$ cat config.mk
export PLATFORM = ihp-sg13g2
export DESIGN_NAME = color_effect_pipe
export DESIGN_NICKNAME = d
export VERILOG_FILES = /design/src/rtl/color_effect_pipe.sv
export SDC_FILE = /design/constraint.sdc
export NUM_CORES = 1
export LEC_CHECK = 0
export BUFFER_PORTS_ARGS = -buffer_cell sg13g2_buf_2
export CAP_MARGIN = 20
export CORE_ASPECT_RATIO = 0.6
export CORE_UTILIZATION = 42
export DETAILED_ROUTE_END_ITERATION = 10
export GPL_ROUTABILITY_DRIVEN = 0
export GPL_TIMING_DRIVEN = 0
export PLACE_DENSITY = 0.65
export SLEW_MARGIN = 30
export SYNTH_ARGS = -nofsm -noshare
export SYNTH_HDL_FRONTEND = slang
export SYNTH_SLANG_ARGS = --single-unit
$ cat constraint.sdc
create_clock -name clk -period 3.39 [get_ports clk]
set_input_delay 1.017 -clock clk [delete_from_list [all_inputs] [get_ports clk]]
set_output_delay 1.017 -clock clk [all_outputs]
set_load 0.005 [all_outputs]
$ cat src/rtl/color_effect_pipe.sv
// color_effect_pipe: 3-stage centre-pixel colour effect pipeline (passthrough/grayscale/invert/threshold) with output pixel counter.
// Ports: clk, reset (async, active-high); color_data/in_valid/in_ready 3x3 window input (centre in MSBs);
// mode/thr effect select sampled with each pixel; filter_rgb_out/out_valid/out_ready registered pixel output;
// pix_count completed output transfers. Macro COLOR_EFFECT_THRESHOLD_EN enables mode 3 threshold, else mode 3 passes through.
module color_effect_pipe #(
  parameter int CW = 4,
  parameter int CNT_W = 19
) (
  input  logic               clk,
  input  logic               reset,
  input  logic [27*CW-1:0]   color_data,
  input  logic               in_valid,
  output logic               in_ready,
  input  logic [1:0]         mode,
  input  logic [CW-1:0]      thr,
  output logic [3*CW-1:0]    filter_rgb_out,
  output logic               out_valid,
  input  logic               out_ready,
  output logic [CNT_W-1:0]   pix_count
);
  localparam int PW = 3*CW;
  localparam int YW = CW+9;
  localparam logic [YW-1:0] YMAX = YW'(2**CW-1);
  logic en, v1, v2;
  logic [PW-1:0] p1, p2, fx;
  logic [1:0] m1, m2;
  logic [CW-1:0] y, y2;
  logic [YW-1:0] y_sum, y_sh;
  logic unused_bits;
`ifdef COLOR_EFFECT_THRESHOLD_EN
  logic [CW-1:0] t1, t2;
  assign unused_bits = ^color_data[8*PW-1:0];
`else
  assign unused_bits = ^{color_data[8*PW-1:0], thr};
`endif
  // one enable for every stage: the whole pipe stalls only when the output is blocked
  assign en = !out_valid || out_ready;
  assign in_ready = en;
  always_comb begin
    y_sum = YW'(77)*YW'(p1[PW-1 -: CW]) + YW'(150)*YW'(p1[2*CW-1 -: CW]) + YW'(29)*YW'(p1[CW-1:0]) + YW'(128);
    y_sh = y_sum >> 8;
    y = (y_sh > YMAX) ? YMAX[CW-1:0] : y_sh[CW-1:0];
  end
  // per-channel (2^CW-1)-c is a plain bitwise inversion
  assign fx = (m2 == 2'd1) ? {3{y2}} :
              (m2 == 2'd2) ? ~p2 :
`ifdef COLOR_EFFECT_THRESHOLD_EN
              (m2 == 2'd3) ? {PW{y2 >= t2}} :
`endif
              p2;
  always_ff @(posedge clk or posedge reset) begin
    if (reset) begin
      v1 <= 1'b0;
      v2 <= 1'b0;
      out_valid <= 1'b0;
      filter_rgb_out <= '0;
      pix_count <= '0;
    end else begin
      if (out_valid && out_ready) pix_count <= pix_count + CNT_W'(1);
      if (en) begin
        v1 <= in_valid;
        v2 <= v1;
        out_valid <= v2;
        if (v2) filter_rgb_out <= fx;
      end
    end
  end
  // payload registers need no reset: their valid bits gate them
  always_ff @(posedge clk) begin
    if (en && in_valid) begin
      p1 <= color_data[9*PW-1 -: PW];
      m1 <= mode;
`ifdef COLOR_EFFECT_THRESHOLD_EN
      t1 <= thr;
`endif
    end
    if (en && v1) begin
      p2 <= p1;
      m2 <= m1;
      y2 <= y;
`ifdef COLOR_EFFECT_THRESHOLD_EN
      t2 <= t1;
`endif
    end
  end
endmodule

==> load_flow_metrics.sql, run 1 <==
INSERT INTO impl_metrics (metric_group, metric, value, unit) VALUES
('drt', 'drt_drc_violations_left', '0', ''),
('yosys', 'leading_cell_types_by_total_area_after_synthesis', 'sg13g2_dfrbpq_1 (36%), sg13g2_xnor2_1 (8.0%), sg13g2_o21ai_1 (7.8%)', ''),
('global_route', 'grt_max_degree', '17', ''),
('finish', 'area_growth', '19.87', '%'),
('worst_setup_path', 'worst-setup-path-type', 'flop to flop', ''),
('clock_network', 'tritoncts.num_buffers', '17', ''),
('power_and_ir_drop', 'power.static_leakage', '678.5', 'nW'),
('yosys', 'post_synth_num_cell_types', '36', ''),
('drt', 'drtIter0Drc', '352', ''),
('yosys', 'yosys_register_bits', '66', ''),
('yosys', 'ys_warn_count', '1', ''),
('die', 'io_pins', '151', ''),
('yosys', 'synth_top_area_cell', 'sg13g2_dfrbpq_1', ''),
('sta', 'tightest_slew', '0.3934', 'ns'),
('sta', 'period_needed', '2.732', 'ns'),
('clock_network', 'total_number_of_clock_tree_sinks', '66', ''),
('hold_path', 'hold_class', 'flop to flop', ''),
('clock_network', 'insertion_delay', '0.30', 'ns'),
('drt', 'detailroute.wirelength.metal3', '10.75', 'mm'),
('placed_design', 'place_worst_setup_slack', '0.3634', 'ns'),
('power_and_ir_drop', 'ir_drop', '5.582', 'mV'),
('worst_setup_path', 'crit_path_cell_trace', 'buf_8, buf_8, buf_1, buf_2, buf_1, nand2b_1, o21ai_1, xnor2_1, a21oi_1, o21ai_1, a21o_1, a22oi_1, nand3_1, a221oi_1, or4_1, nand3_1', ''),
('finish', 'post_route_cells_drive_above_1_share', '12.36', '%'),
('power_and_ir_drop', 'power.internal', '0.003111', 'W'),
('drt', 'ant_nets', '0', ''),
('yosys', 'synthTopCellsByCount', 'sg13g2_o21ai_1 (78), sg13g2_nand2_1 (76), sg13g2_dfrbpq_1 (66)', ''),
('clock_network', 'clockBufferDepth', '2', ''),
('placed_design', 'dp.final_hpwl', '17.58', 'mm'),
('worst_setup_path', 'kind_of_end_point_of_the_critical_path', 'flop', ''),
('yosys', 'post-synth-top-area-fraction', '35.81', '%'),
('run_status', 'outcome', 'complete, but fails checks', ''),
('yosys', 'synth_sequential_area_ratio', '35.81', '%'),
('die', 'core.rowCount', '29', ''),
('sta', 'setup-violations-final', '0', ''),
('worst_setup_path', 'worst_path_largest_cell_delay', '0.26', 'ns'),
('global_route', 'first_global_vias', '4995', ''),
('finish', 'layout.nets', '883', ''),
('worst_setup_path', 'worstSetupStartpointType', 'flop', ''),
('global_route', 'grtUsageTotal', '8.805', '%'),
('clock_network', 'tritoncts', 'built', ''),
('worst_setup_path', 'path_max_fanout', '8', ''),
('drt', 'metal2_length', '9.598', 'mm'),
('sta', 'whs', '0.2770', 'ns'),
('yosys', 'avgSynthCellArea', '14.45', 'um2'),
('sta', 'grt_setup_unrepaired', 'no', ''),
('worst_setup_path', 'crit_family', 'compound AO/OA/AOI/OAI gates', ''),
('worst_setup_path', 'critical_path.slowest_cell', 'sg13g2_a221oi_1', ''),
('finish', 'antennaDiodeCount', '0', ''),
('yosys', 'top_count_cell_post_synth', 'sg13g2_o21ai_1', ''),
('die', 'fp.coreArea', '20680', 'um2'),
('global_route', 'grt_total_ovfl', '0', ''),
('sta', 'final_critical_path_setup_slack', '0.6584', 'ns'),
('drt', 'vias_per_cell', '6.314', ''),
('clock_network', 'htree_levels', '4', ''),
('clock_network', 'count_of_instances_resized_after_the_clock_tree_is_built', '0', ''),
('sta', 'relSlewSlack', '84.31', '%'),
('drt', 'detailroute.wirelength.metal4', '965', 'um'),
('worst_setup_path', 'critical_path_required', '3.57', 'ns'),
('power_and_ir_drop', 'power.share.combinational', '47.8', '%'),
('clock_network', 'cts-hold-fix-buffers', '0', ''),
('yosys', 'synthesis.instances', '625', ''),
('die', 'dieWidth', '224.3', 'um'),
('run_status', 'violated_checks', 'fanout limit', ''),
('die', 'number_of_tapcells', '0', ''),
('yosys', 'syn_area', '9030', 'um2'),
('clock_network', 'buffers_inserted_during_post_cts_setup_optimization', '0', ''),
('global_route', 'grt_first_pass_wirelength', '33.88', 'mm'),
('die', 'area_enclosed_by_the_die_boundary', '33330', 'um2'),
('drt', 'wl_per_cell', '27.68', 'um'),
('sta', 'number_of_max_fanout_violations_in_the_final_report', '1', ''),
('global_route', 'number_of_antenna_violations_at_the_first_check_in_global_routing', '0', '');
metrics by stage:
step                instance area, um2  cells
floorplan                         9255    656
global placement                  9709    706
detailed placement                9999    746
CTS                              10820    777
global route                     10820    777
finish                           10820    777
kinds of logic (layout without fill, tap and decap cells):
family | count (synthesis) | in the layout | share of synthesized area, %
other cells | 1 | 32 | 0.08037
mux | 30 | 30 | 6.249
flops | 66 | 66 | 35.81
simple gates | 239 | 239 | 22.85
buf+inv | 69 | 190 | 7.354
compound gates | 156 | 156 | 17.38
xor+xnor | 64 | 64 | 10.29
path summary, 6_finish.rpt:
check                                   start  cells past startpoint  slack, ns       endpoint
worst min register to register  pix_count[18]                      1       0.28  pix_count[18]
worst min-delay path            pix_count[18]                      1       0.28  pix_count[18]
worst max register to register          p1[4]                     16       0.66          y2[2]
max in group asynchronous               reset                      5       1.68      out_valid
min in group asynchronous               reset                      3       1.15  pix_count[18]
worst max-delay path                    p1[4]                     16       0.66          y2[2]
worst register-to-register path: cells and delay by family (launching register included):
family | cells | stage delay (ns)
and+or+nand+nor | 4 | 0.58
xor gates and xnor gates | 1 | 0.19
AOI/OAI and AO/OA | 6 | 0.98
DFF | 1 | 0.19
buffers and inverters | 5 | 0.70
cell usage in the layout (no fill, tap or decap), drive strengths merged:
master | synthesis | routed
nor2b | 19 | 19
a22oi | 11 | 11
buf | 48 | 155
or3 | 1 | 1
inv | 21 | 35
or2 | 6 | 6
nor2 | 45 | 45
nand3b | 5 | 5
o21ai | 78 | 78
and2 | 17 | 17
and4 | 3 | 3
nand3 | 21 | 21
a221oi | 13 | 13
nor4 | 5 | 5
nand4 | 6 | 6
a21o | 14 | 14
tiehi | 1 | 32
nand2 | 76 | 76
and3 | 6 | 6
nor3 | 15 | 15
dfrbpq | 66 | 66
mux4 | 1 | 1
mux2 | 29 | 29
xor2 | 14 | 14
a21oi | 40 | 40
xnor2 | 50 | 50
nand2b | 10 | 10
or4 | 4 | 4
sequential cells by signal, summed over array words and instances, names as in the netlist, 2 cells and up:
name	cells
p1	12
pix_count	19
p2	12
filter_rgb_out	12
m2	2
y2	4
m1	2
power groups by stage:
stage          registers [W]  logic, W  clock network, W
3_5_place_dp         0.00155   0.00230                 0
4_1_cts              0.00154   0.00231           0.00103
2_1_floorplan        0.00151   0.00168                 0
5_1_grt              0.00156   0.00257           0.00107
6_report             0.00154   0.00233           0.00101
3_3_place_gp         0.00154   0.00214                 0
routing by layer:
layer / GRT usage, % / part of all wire, %
Metal5: 0.1652 / 0.90
Metal4: 0.1221 / 4.5
Metal3: 16.07 / 50
Metal2: 19.15 / 45
cell type report:
class                           count  area (um2)
Multi-Input combinational cell    489        5126
Sequential cell                    66        3233
Fill cell                        1217        9854
Clock inverter                     14       76.20
Clock buffer                       17       749.3
Buffer                             48       549.8
Inverter                           21       114.3
Timing Repair Buffer               90       743.9
Tie cell                           32       232.2
No activity file was read; power rests on OpenSTA's default activity.
==> run 2, diff against run 1 <==
clock period = 2.8 ns   (was 3.39 ns; I/O delays follow)
==> run 2 against run 1 <==
Clock skew is 0.00067 ns higher. Clock power increased by 22%. Wire length is 0.25% lower. Critical endpoint unchanged. Combinational power is 22% higher. Non-clock buffer count rose by 1. The flow still finishes with violations (fanout limit). Final cell count grew 0.13%. Fmax up 3.5%. Die area is the same. Power rose by 22%. Largest cell class unchanged.
==> load_flow_metrics.sql, run 2 (synthesis gave the netlist of run 1 again) <==
INSERT INTO impl_metrics (metric_group, metric, value, unit) VALUES
('drt', 'vias_per_cell', '6.290', ''),
('clock_network', 'clkSlewWorstSetupHoldPaths', '0.03', 'ns'),
('hold_path', 'hold_class', 'flop to flop', ''),
('finish', 'largest_reg_flops', '19', ''),
('worst_setup_path', 'kind_of_end_point_of_the_critical_path', 'flop', ''),
('run_status', 'outcome', 'complete, but fails checks', ''),
('global_route', 'first_global_vias', '4995', ''),
('sta', 'relSlewSlack', '84.88', '%'),
('sta', 'crit_share_post_route', '94.27', '%'),
('drt', 'ant_nets', '0', ''),
('drt', 'detailroute.wirelength.metal3', '10.81', 'mm'),
('worst_setup_path', 'path_max_fanout', '8', ''),
('finish', 'area_growth', '19.99', '%'),
('hold_path', 'timing.hold.worst.start', 'pix_count[18]', ''),
('power_and_ir_drop', 'powerDensity', '547.9', 'nW/um2'),
('drt', 'dr_total_vias', '4894', ''),
('worst_setup_path', 'reg2reg_depth', '15', ''),
('worst_setup_path', 'timing.critical_path.from', 'p1[2]', ''),
('finish', 'layout_filler_cell_count', '1218', ''),
('die', 'core.rowCount', '29', ''),
('worst_setup_path', 'worst-setup-path-type', 'flop to flop', ''),
('drt', 'metal2_length', '9.596', 'mm'),
('die', 'area_enclosed_by_the_die_boundary', '33330', 'um2'),
('drt', 'drt_drc_violations_left', '0', ''),
('finish', 'layout.nets', '884', ''),
('sta', 'skew', '0.01840', 'ns'),
('placed_design', 'dp.final_hpwl', '17.58', 'mm'),
('die', 'io_pins', '151', ''),
('drt', 'drt_pass1_iterations', '5', ''),
('worst_setup_path', 'worst_r2r_startpoint', 'p1[2]', ''),
('finish', 'max_flop_register', 'pix_count', ''),
('worst_setup_path', 'critical_path_required', '2.98', 'ns'),
('die', 'number_of_tapcells', '0', ''),
('worst_setup_path', 'critical_path.slowest_cell', 'sg13g2_xnor2_1', ''),
('clock_network', 'cts-hold-fix-buffers', '0', ''),
('die', 'dieWidth', '224.3', 'um'),
('drt', 'wl_per_cell', '27.58', 'um'),
('clock_network', 'tritoncts.num_buffers', '17', ''),
('finish', 'post_route_cells_drive_above_1_share', '12.60', '%'),
('finish', 'antennaDiodeCount', '0', ''),
('sta', 'period_needed', '2.639', 'ns'),
('placed_design', 'io_buffers', '50', ''),
('run_status', 'violated_checks', 'fanout limit', ''),
('sta', 'final-max-slew-violation-count', '0', ''),
('sta', 'tightest_slew', '0.3792', 'ns'),
('sta', 'fmaxAchievable', '378.9', 'MHz'),
('finish', 'mostFrequentLayoutCells', 'sg13g2_o21ai_1 (78), sg13g2_nand2_1 (76), sg13g2_dfrbpq_1 (66), sg13g2_buf_1 (64), sg13g2_buf_2 (63)', ''),
('worst_setup_path', 'worstSetupStartpointType', 'flop', ''),
('drt', 'wirelength', '21.45', 'mm'),
('die', 'fp.coreArea', '20680', 'um2'),
('clock_network', 'total_number_of_clock_tree_sinks', '66', ''),
('worst_setup_path', 'crit_path_cell_trace', 'buf_2, buf_1, buf_2, buf_1, xnor2_1, xnor2_1, a221oi_1, a221oi_1, a22oi_1, a22oi_1, buf_2, nand3_1, a221oi_1, or4_1, nand3_1', ''),
('drt', 'detailroute.wirelength.metal4', '873', 'um'),
('finish', 'layout.cells.most_common', 'sg13g2_o21ai_1', ''),
('sta', 'grt_setup_unrepaired', 'no', ''),
('sta', 'number_of_max_fanout_violations_in_the_final_report', '1', ''),
('global_route', 'grt_first_pass_wirelength', '33.88', 'mm'),
('clock_network', 'insertion_delay', '0.30', 'ns'),
('worst_setup_path', 'crit_cells', '15', ''),
('job', 'drv_cap', '0', ''),
('sta', 'final_hold_violating_endpoints', '0', ''),
('die', 'height_of_the_die', '148.6', 'um'),
('clock_network', 'htree_levels', '4', ''),
('global_route', 'number_of_antenna_violations_at_the_first_check_in_global_routing', '0', ''),
('hold_path', 'worst_hold_path.num_cells', '1', ''),
('global_route', 'grt_max_degree', '17', ''),
('drt', 'drtIter0Drc', '343', ''),
('worst_setup_path', 'crit_family', 'buffers and inverters', ''),
('worst_setup_path', 'critPathArrivalTime', '2.82', 'ns'),
('power_and_ir_drop', 'ir_drop', '6.749', 'mV'),
('worst_setup_path', 'cp_num_buf_inv', '5', ''),
('placed_design', 'place_worst_setup_slack', '-0.04957', 'ns'),
('finish', 'final-seq-area', '3233', 'um2'),
('power_and_ir_drop', 'finalPower', '0.005937', 'W'),
('clock_network', 'cts.root.buffer_cell', 'sg13g2_buf_8', ''),
('die', 'initial_core_util', '43.67', '%'),
('sta', 'final_critical_path_setup_slack', '0.1606', 'ns'),
('power_and_ir_drop', 'power.static_leakage', '678.0', 'nW'),
('sta', 'setup-violations-final', '0', ''),
('clock_network', 'clockBufferDepth', '2', ''),
('finish', 'combined_area_of_the_multi_input_logic_cells', '5126', 'um2'),
('clock_network', 'tritoncts', 'built', ''),
('global_route', 'grtUsageTotal', '8.805', '%'),
('global_route', 'grt_total_ovfl', '0', ''),
('worst_setup_path', 'worst_path_largest_cell_delay', '0.27', 'ns');
[run 2: final cells by class]
cell class,instances,share of cell area [%]
flip-flops and latches,66,29.84
tie cells,32,2.143
clock buffers,17,6.916
inverters,21,1.055
repair buffers,91,6.966
multi-input cells,489,47.30
plain buffers,48,5.074
clock inverters,14,0.7033
[run 2: path summary, 6_finish.rpt]
kind | end | slack (ns)
min in group asynchronous | pix_count[18] | 0.98
hold reg to reg | pix_count[18] | 0.28
hold / removal | pix_count[18] | 0.28
setup / recovery | y2[2] | 0.16
setup reg to reg | y2[2] | 0.16
max in group asynchronous | out_valid | 1.26
[run 2: power breakdown]
group	total, W	switching (W)	internal, W
Combinational	0.00285	0.00165	0.00120
Clock	0.00123	0.000357	0.000869
Sequential	0.00186	0.000147	0.00171
[run 2: worst reg2reg max path, stage by stage, from the launching register on]
cell	delay (ns)
sg13g2_dfrbpq_1	0.22
sg13g2_buf_2	0.12
sg13g2_buf_1	0.17
sg13g2_buf_2	0.14
sg13g2_buf_1	0.21
sg13g2_xnor2_1	0.27
sg13g2_xnor2_1	0.19
sg13g2_a221oi_1	0.08
sg13g2_a221oi_1	0.19
sg13g2_a22oi_1	0.09
sg13g2_a22oi_1	0.09
sg13g2_buf_2	0.12
sg13g2_nand3_1	0.12
sg13g2_a221oi_1	0.27
sg13g2_or4_1	0.16
sg13g2_nand3_1	0.07
[run 2: layer usage]
metal,GRT usage [%],vias up,share of wire (%)
Metal3,16.07,197,50
Metal1,-,2459,-
Metal2,19.15,2229,45
Metal5,0.1652,-,0.82
Metal4,0.1221,9,4.1
[run 2: what timing repair did]
item / CTS / global route
setup endpoints to repair: 0 / 2
setup buffers: 0 / 1
hold endpoints to repair: 0 / 0
gates resized for setup: 0 / 1
[run 2: stage by stage]
stage | std cells | hold slack [ns] | setup TNS [ns] | area, um2 | util (%)
2_1_floorplan | 656 | 0.2632 | 0 | 9255 | -
3_3_place_gp | 706 | 0.2692 | 0 | 9709 | 46.95
3_5_place_dp | 746 | 0.2769 | -0.05498 | 9999 | 48.35
4_1_cts | 777 | 0.2810 | 0 | 10820 | 52.35
5_1_grt | 778 | 0.2871 | 0 | 10840 | 52.40
6_report | 778 | 0.2770 | 0 | 10840 | 52.40
==> run 3, diff against run 2 <==
GPL_TIMING_DRIVEN = default   (was 0)
==> run 3 against run 2 <==
The run still ends with fanout limit unresolved. Combinational power shrank 10%. Critical path depth shrank 2. Power shrank 4.1%. Die area is the same. Final cell count shrank 4.2%. Critical endpoint unchanged. Largest cell class unchanged. Largest power group unchanged.
==> load_flow_metrics.sql, run 3 (synthesis gave the netlist of run 1 again) <==
INSERT INTO impl_metrics (metric_group, metric, value, unit) VALUES
('run_status', 'outcome', 'complete, but fails checks', ''),
('run_status', 'violated_checks', 'fanout limit', ''),
('sta', 'skew', '0.005449', 'ns'),
('global_route', 'grt_total_ovfl', '0', ''),
('drt', 'detailroute.wirelength.metal3', '9.060', 'mm'),
('placed_design', 'io_buffers', '50', ''),
('finish', 'mostFrequentLayoutCells', 'sg13g2_o21ai_1 (78), sg13g2_nand2_1 (76), sg13g2_dfrbpq_1 (66), sg13g2_buf_1 (56)', ''),
('global_route', 'number_of_antenna_violations_at_the_first_check_in_global_routing', '0', ''),
('worst_setup_path', 'critPathArrivalTime', '2.73', 'ns'),
('drt', 'drt_pass1_iterations', '4', ''),
('worst_setup_path', 'r2r_slack', '0.25', 'ns'),
('drt', 'dr_total_vias', '4613', ''),
('drt', 'wirelength', '18.41', 'mm'),
('clock_network', 'insertion_delay', '0.30', 'ns'),
('worst_setup_path', 'kind_of_end_point_of_the_critical_path', 'flop', ''),
('worst_setup_path', 'worstSetupStartpointType', 'flop', ''),
('sta', 'final-max-slew-violation-count', '0', ''),
('power_and_ir_drop', 'finalPower', '0.005693', 'W'),
('drt', 'detailroute.wirelength.metal4', '547', 'um'),
('finish', 'largest_reg_flops', '19', ''),
('finish', 'max_flop_register', 'pix_count', ''),
('sta', 'grt_setup_unrepaired', 'no', ''),
('worst_setup_path', 'critical_path_required', '2.97', 'ns'),
('sta', 'period_needed', '2.553', 'ns'),
('power_and_ir_drop', 'powerDensity', '547.9', 'nW/um2'),
('worst_setup_path', 'worst-setup-path-type', 'flop to flop', ''),
('drt', 'metal2_length', '8.786', 'mm'),
('clock_network', 'htree_levels', '4', ''),
('power_and_ir_drop', 'ir_drop', '7.316', 'mV'),
('finish', 'layout.nets', '851', ''),
('sta', 'tightest_slew', '0.4129', 'ns'),
('placed_design', 'place_worst_setup_slack', '0.08753', 'ns'),
('clock_network', 'buffers_inserted_during_post_cts_setup_optimization', '0', ''),
('clock_network', 'tritoncts', 'built', ''),
('sta', 'setup-violations-final', '0', ''),
('finish', 'area_growth', '15.07', '%'),
('die', 'number_of_tapcells', '0', ''),
('global_route', 'grtUsageTotal', '7.515', '%'),
('die', 'initial_core_util', '43.67', '%'),
('clock_network', 'tritoncts.num_buffers', '17', ''),
('clock_network', 'total_number_of_clock_tree_sinks', '66', ''),
('worst_setup_path', 'critical_path.slowest_cell', 'sg13g2_a221oi_1', ''),
('global_route', 'grt_max_degree', '17', ''),
('clock_network', 'clkSlewWorstSetupHoldPaths', '0.03', 'ns'),
('power_and_ir_drop', 'power.static_leakage', '698.0', 'nW'),
('sta', 'final_critical_path_setup_slack', '0.2466', 'ns'),
('finish', 'combined_area_of_the_multi_input_logic_cells', '5126', 'um2'),
('placed_design', 'dp.final_hpwl', '14.80', 'mm'),
('sta', 'relSlewSlack', '83.53', '%'),
('sta', 'final_hold_violating_endpoints', '0', ''),
('die', 'fp.coreArea', '20680', 'um2'),
('finish', 'final_cells', '745', ''),
('finish', 'antennaDiodeCount', '0', ''),
('global_route', 'first_global_vias', '4712', ''),
('finish', 'post_route_cells_drive_above_1_share', '9.799', '%'),
('clock_network', 'cts.root.buffer_cell', 'sg13g2_buf_8', ''),
('drt', 'wl_per_cell', '24.72', 'um'),
('drt', 'vias_per_cell', '6.192', ''),
('drt', 'drt_drc_violations_left', '0', ''),
('worst_setup_path', 'cp_num_buf_inv', '2', ''),
('sta', 'fmaxAchievable', '391.6', 'MHz'),
('die', 'io_pins', '151', ''),
('clock_network', 'count_of_instances_resized_after_the_clock_tree_is_built', '0', ''),
('sta', 'number_of_max_fanout_violations_in_the_final_report', '1', ''),
('placed_design', 'dp_cells', '714', ''),
('die', 'height_of_the_die', '148.6', 'um'),
('worst_setup_path', 'path_max_fanout', '8', ''),
('drt', 'drtIter0Drc', '317', ''),
('worst_setup_path', 'worst_path_largest_cell_delay', '0.26', 'ns'),
('die', 'area_enclosed_by_the_die_boundary', '33330', 'um2'),
('finish', 'final-seq-area', '3233', 'um2'),
('finish', 'layout_filler_cell_count', '1229', ''),
('die', 'dieWidth', '224.3', 'um'),
('hold_path', 'hold_class', 'flop to flop', ''),
('sta', 'setup_tns', '0', 'ns'),
('worst_setup_path', 'crit_path_cell_trace', 'buf_1, buf_1, nor2b_1, a21oi_1, a221oi_1, xnor2_1, xnor2_1, xor2_1, xnor2_1, nand2_1, a221oi_1, or4_1, nand3_1', ''),
('clock_network', 'clockBufferDepth', '2', ''),
('drt', 'ant_nets', '0', ''),
('worst_setup_path', 'crit_path_frequent_cell', 'sg13g2_xnor2_1', ''),
('worst_setup_path', 'crit_family', 'XOR/XNOR gates', ''),
('job', 'drv_cap', '0', ''),
('clock_network', 'cts-hold-fix-buffers', '0', ''),
('sta', 'crit_share_post_route', '91.19', '%'),
('finish', 'layout.cells.most_common', 'sg13g2_o21ai_1', ''),
('die', 'core.rowCount', '29', ''),
('global_route', 'grt_first_pass_wirelength', '29.52', 'mm');
run 3: cell count changes in the layout (fill, tap and decap cells not counted):
cell / before / now
sg13g2_buf_16: 17 / 16
sg13g2_buf_1: 64 / 56
sg13g2_buf_2: 63 / 50
sg13g2_buf_8: 8 / 1
sg13g2_buf_4: 4 / 0
run 3: worst reg2reg max path: cells and delay by family, from the launching register on:
family	cells	stage delay (ns)
buffers and inverters	2	0.43
AO/OA/AOI/OAI	3	0.57
XOR/XNOR	4	0.62
AND/OR/NAND/NOR	4	0.57
flip-flops	1	0.24
run 3: per-stage QoR:
| stage | instance area [um2] | hold slack [ns] | util, % |
|---|---|---|---|
| finish | 10390 | 0.2792 | 50.25 |
| global route | 10390 | 0.2907 | 50.25 |
| CTS | 10390 | 0.2828 | 50.25 |
| detailed placement | 9566 | 0.2741 | 46.26 |
| global placement | 9566 | 0.2695 | 46.26 |
| floorplan | 9255 | 0.2632 | - |
run 3: final timing paths:
| path | start | end | cells past startpoint |
|---|---|---|---|
| max | p1[3] | y2[2] | 13 |
| min | pix_count[18] | pix_count[18] | 1 |
| min in group asynchronous | reset | filter_rgb_out[9] | 2 |
| max in group asynchronous | reset | filter_rgb_out[3] | 4 |
| min reg2reg | pix_count[18] | pix_count[18] | 1 |
| max reg2reg | p1[3] | y2[2] | 13 |
run 3: area by class of cell:
type	count	share of cell area (%)
flip-flops and latches	66	31.12
tie cells	32	2.235
multi-input cells	489	49.33
repair buffers	106	8.277
clock buffers	17	7.211
inverters	21	1.100
clock inverters	14	0.7334
run 3: per-layer routing:
layer / track usage [%] / share of wire (%)
Metal4: 0 / 3.0
Metal2: 17.03 / 48
Metal5: 0 / 0.11
Metal3: 13.41 / 49
run 3: power by group:
part	switching [W]	internal (W)	total, W
Sequential	0.000180	0.00172	0.00190
Clock	0.000365	0.000869	0.00123
Combinational	0.00150	0.00107	0.00256
Total	0.00204	0.00365	0.00569
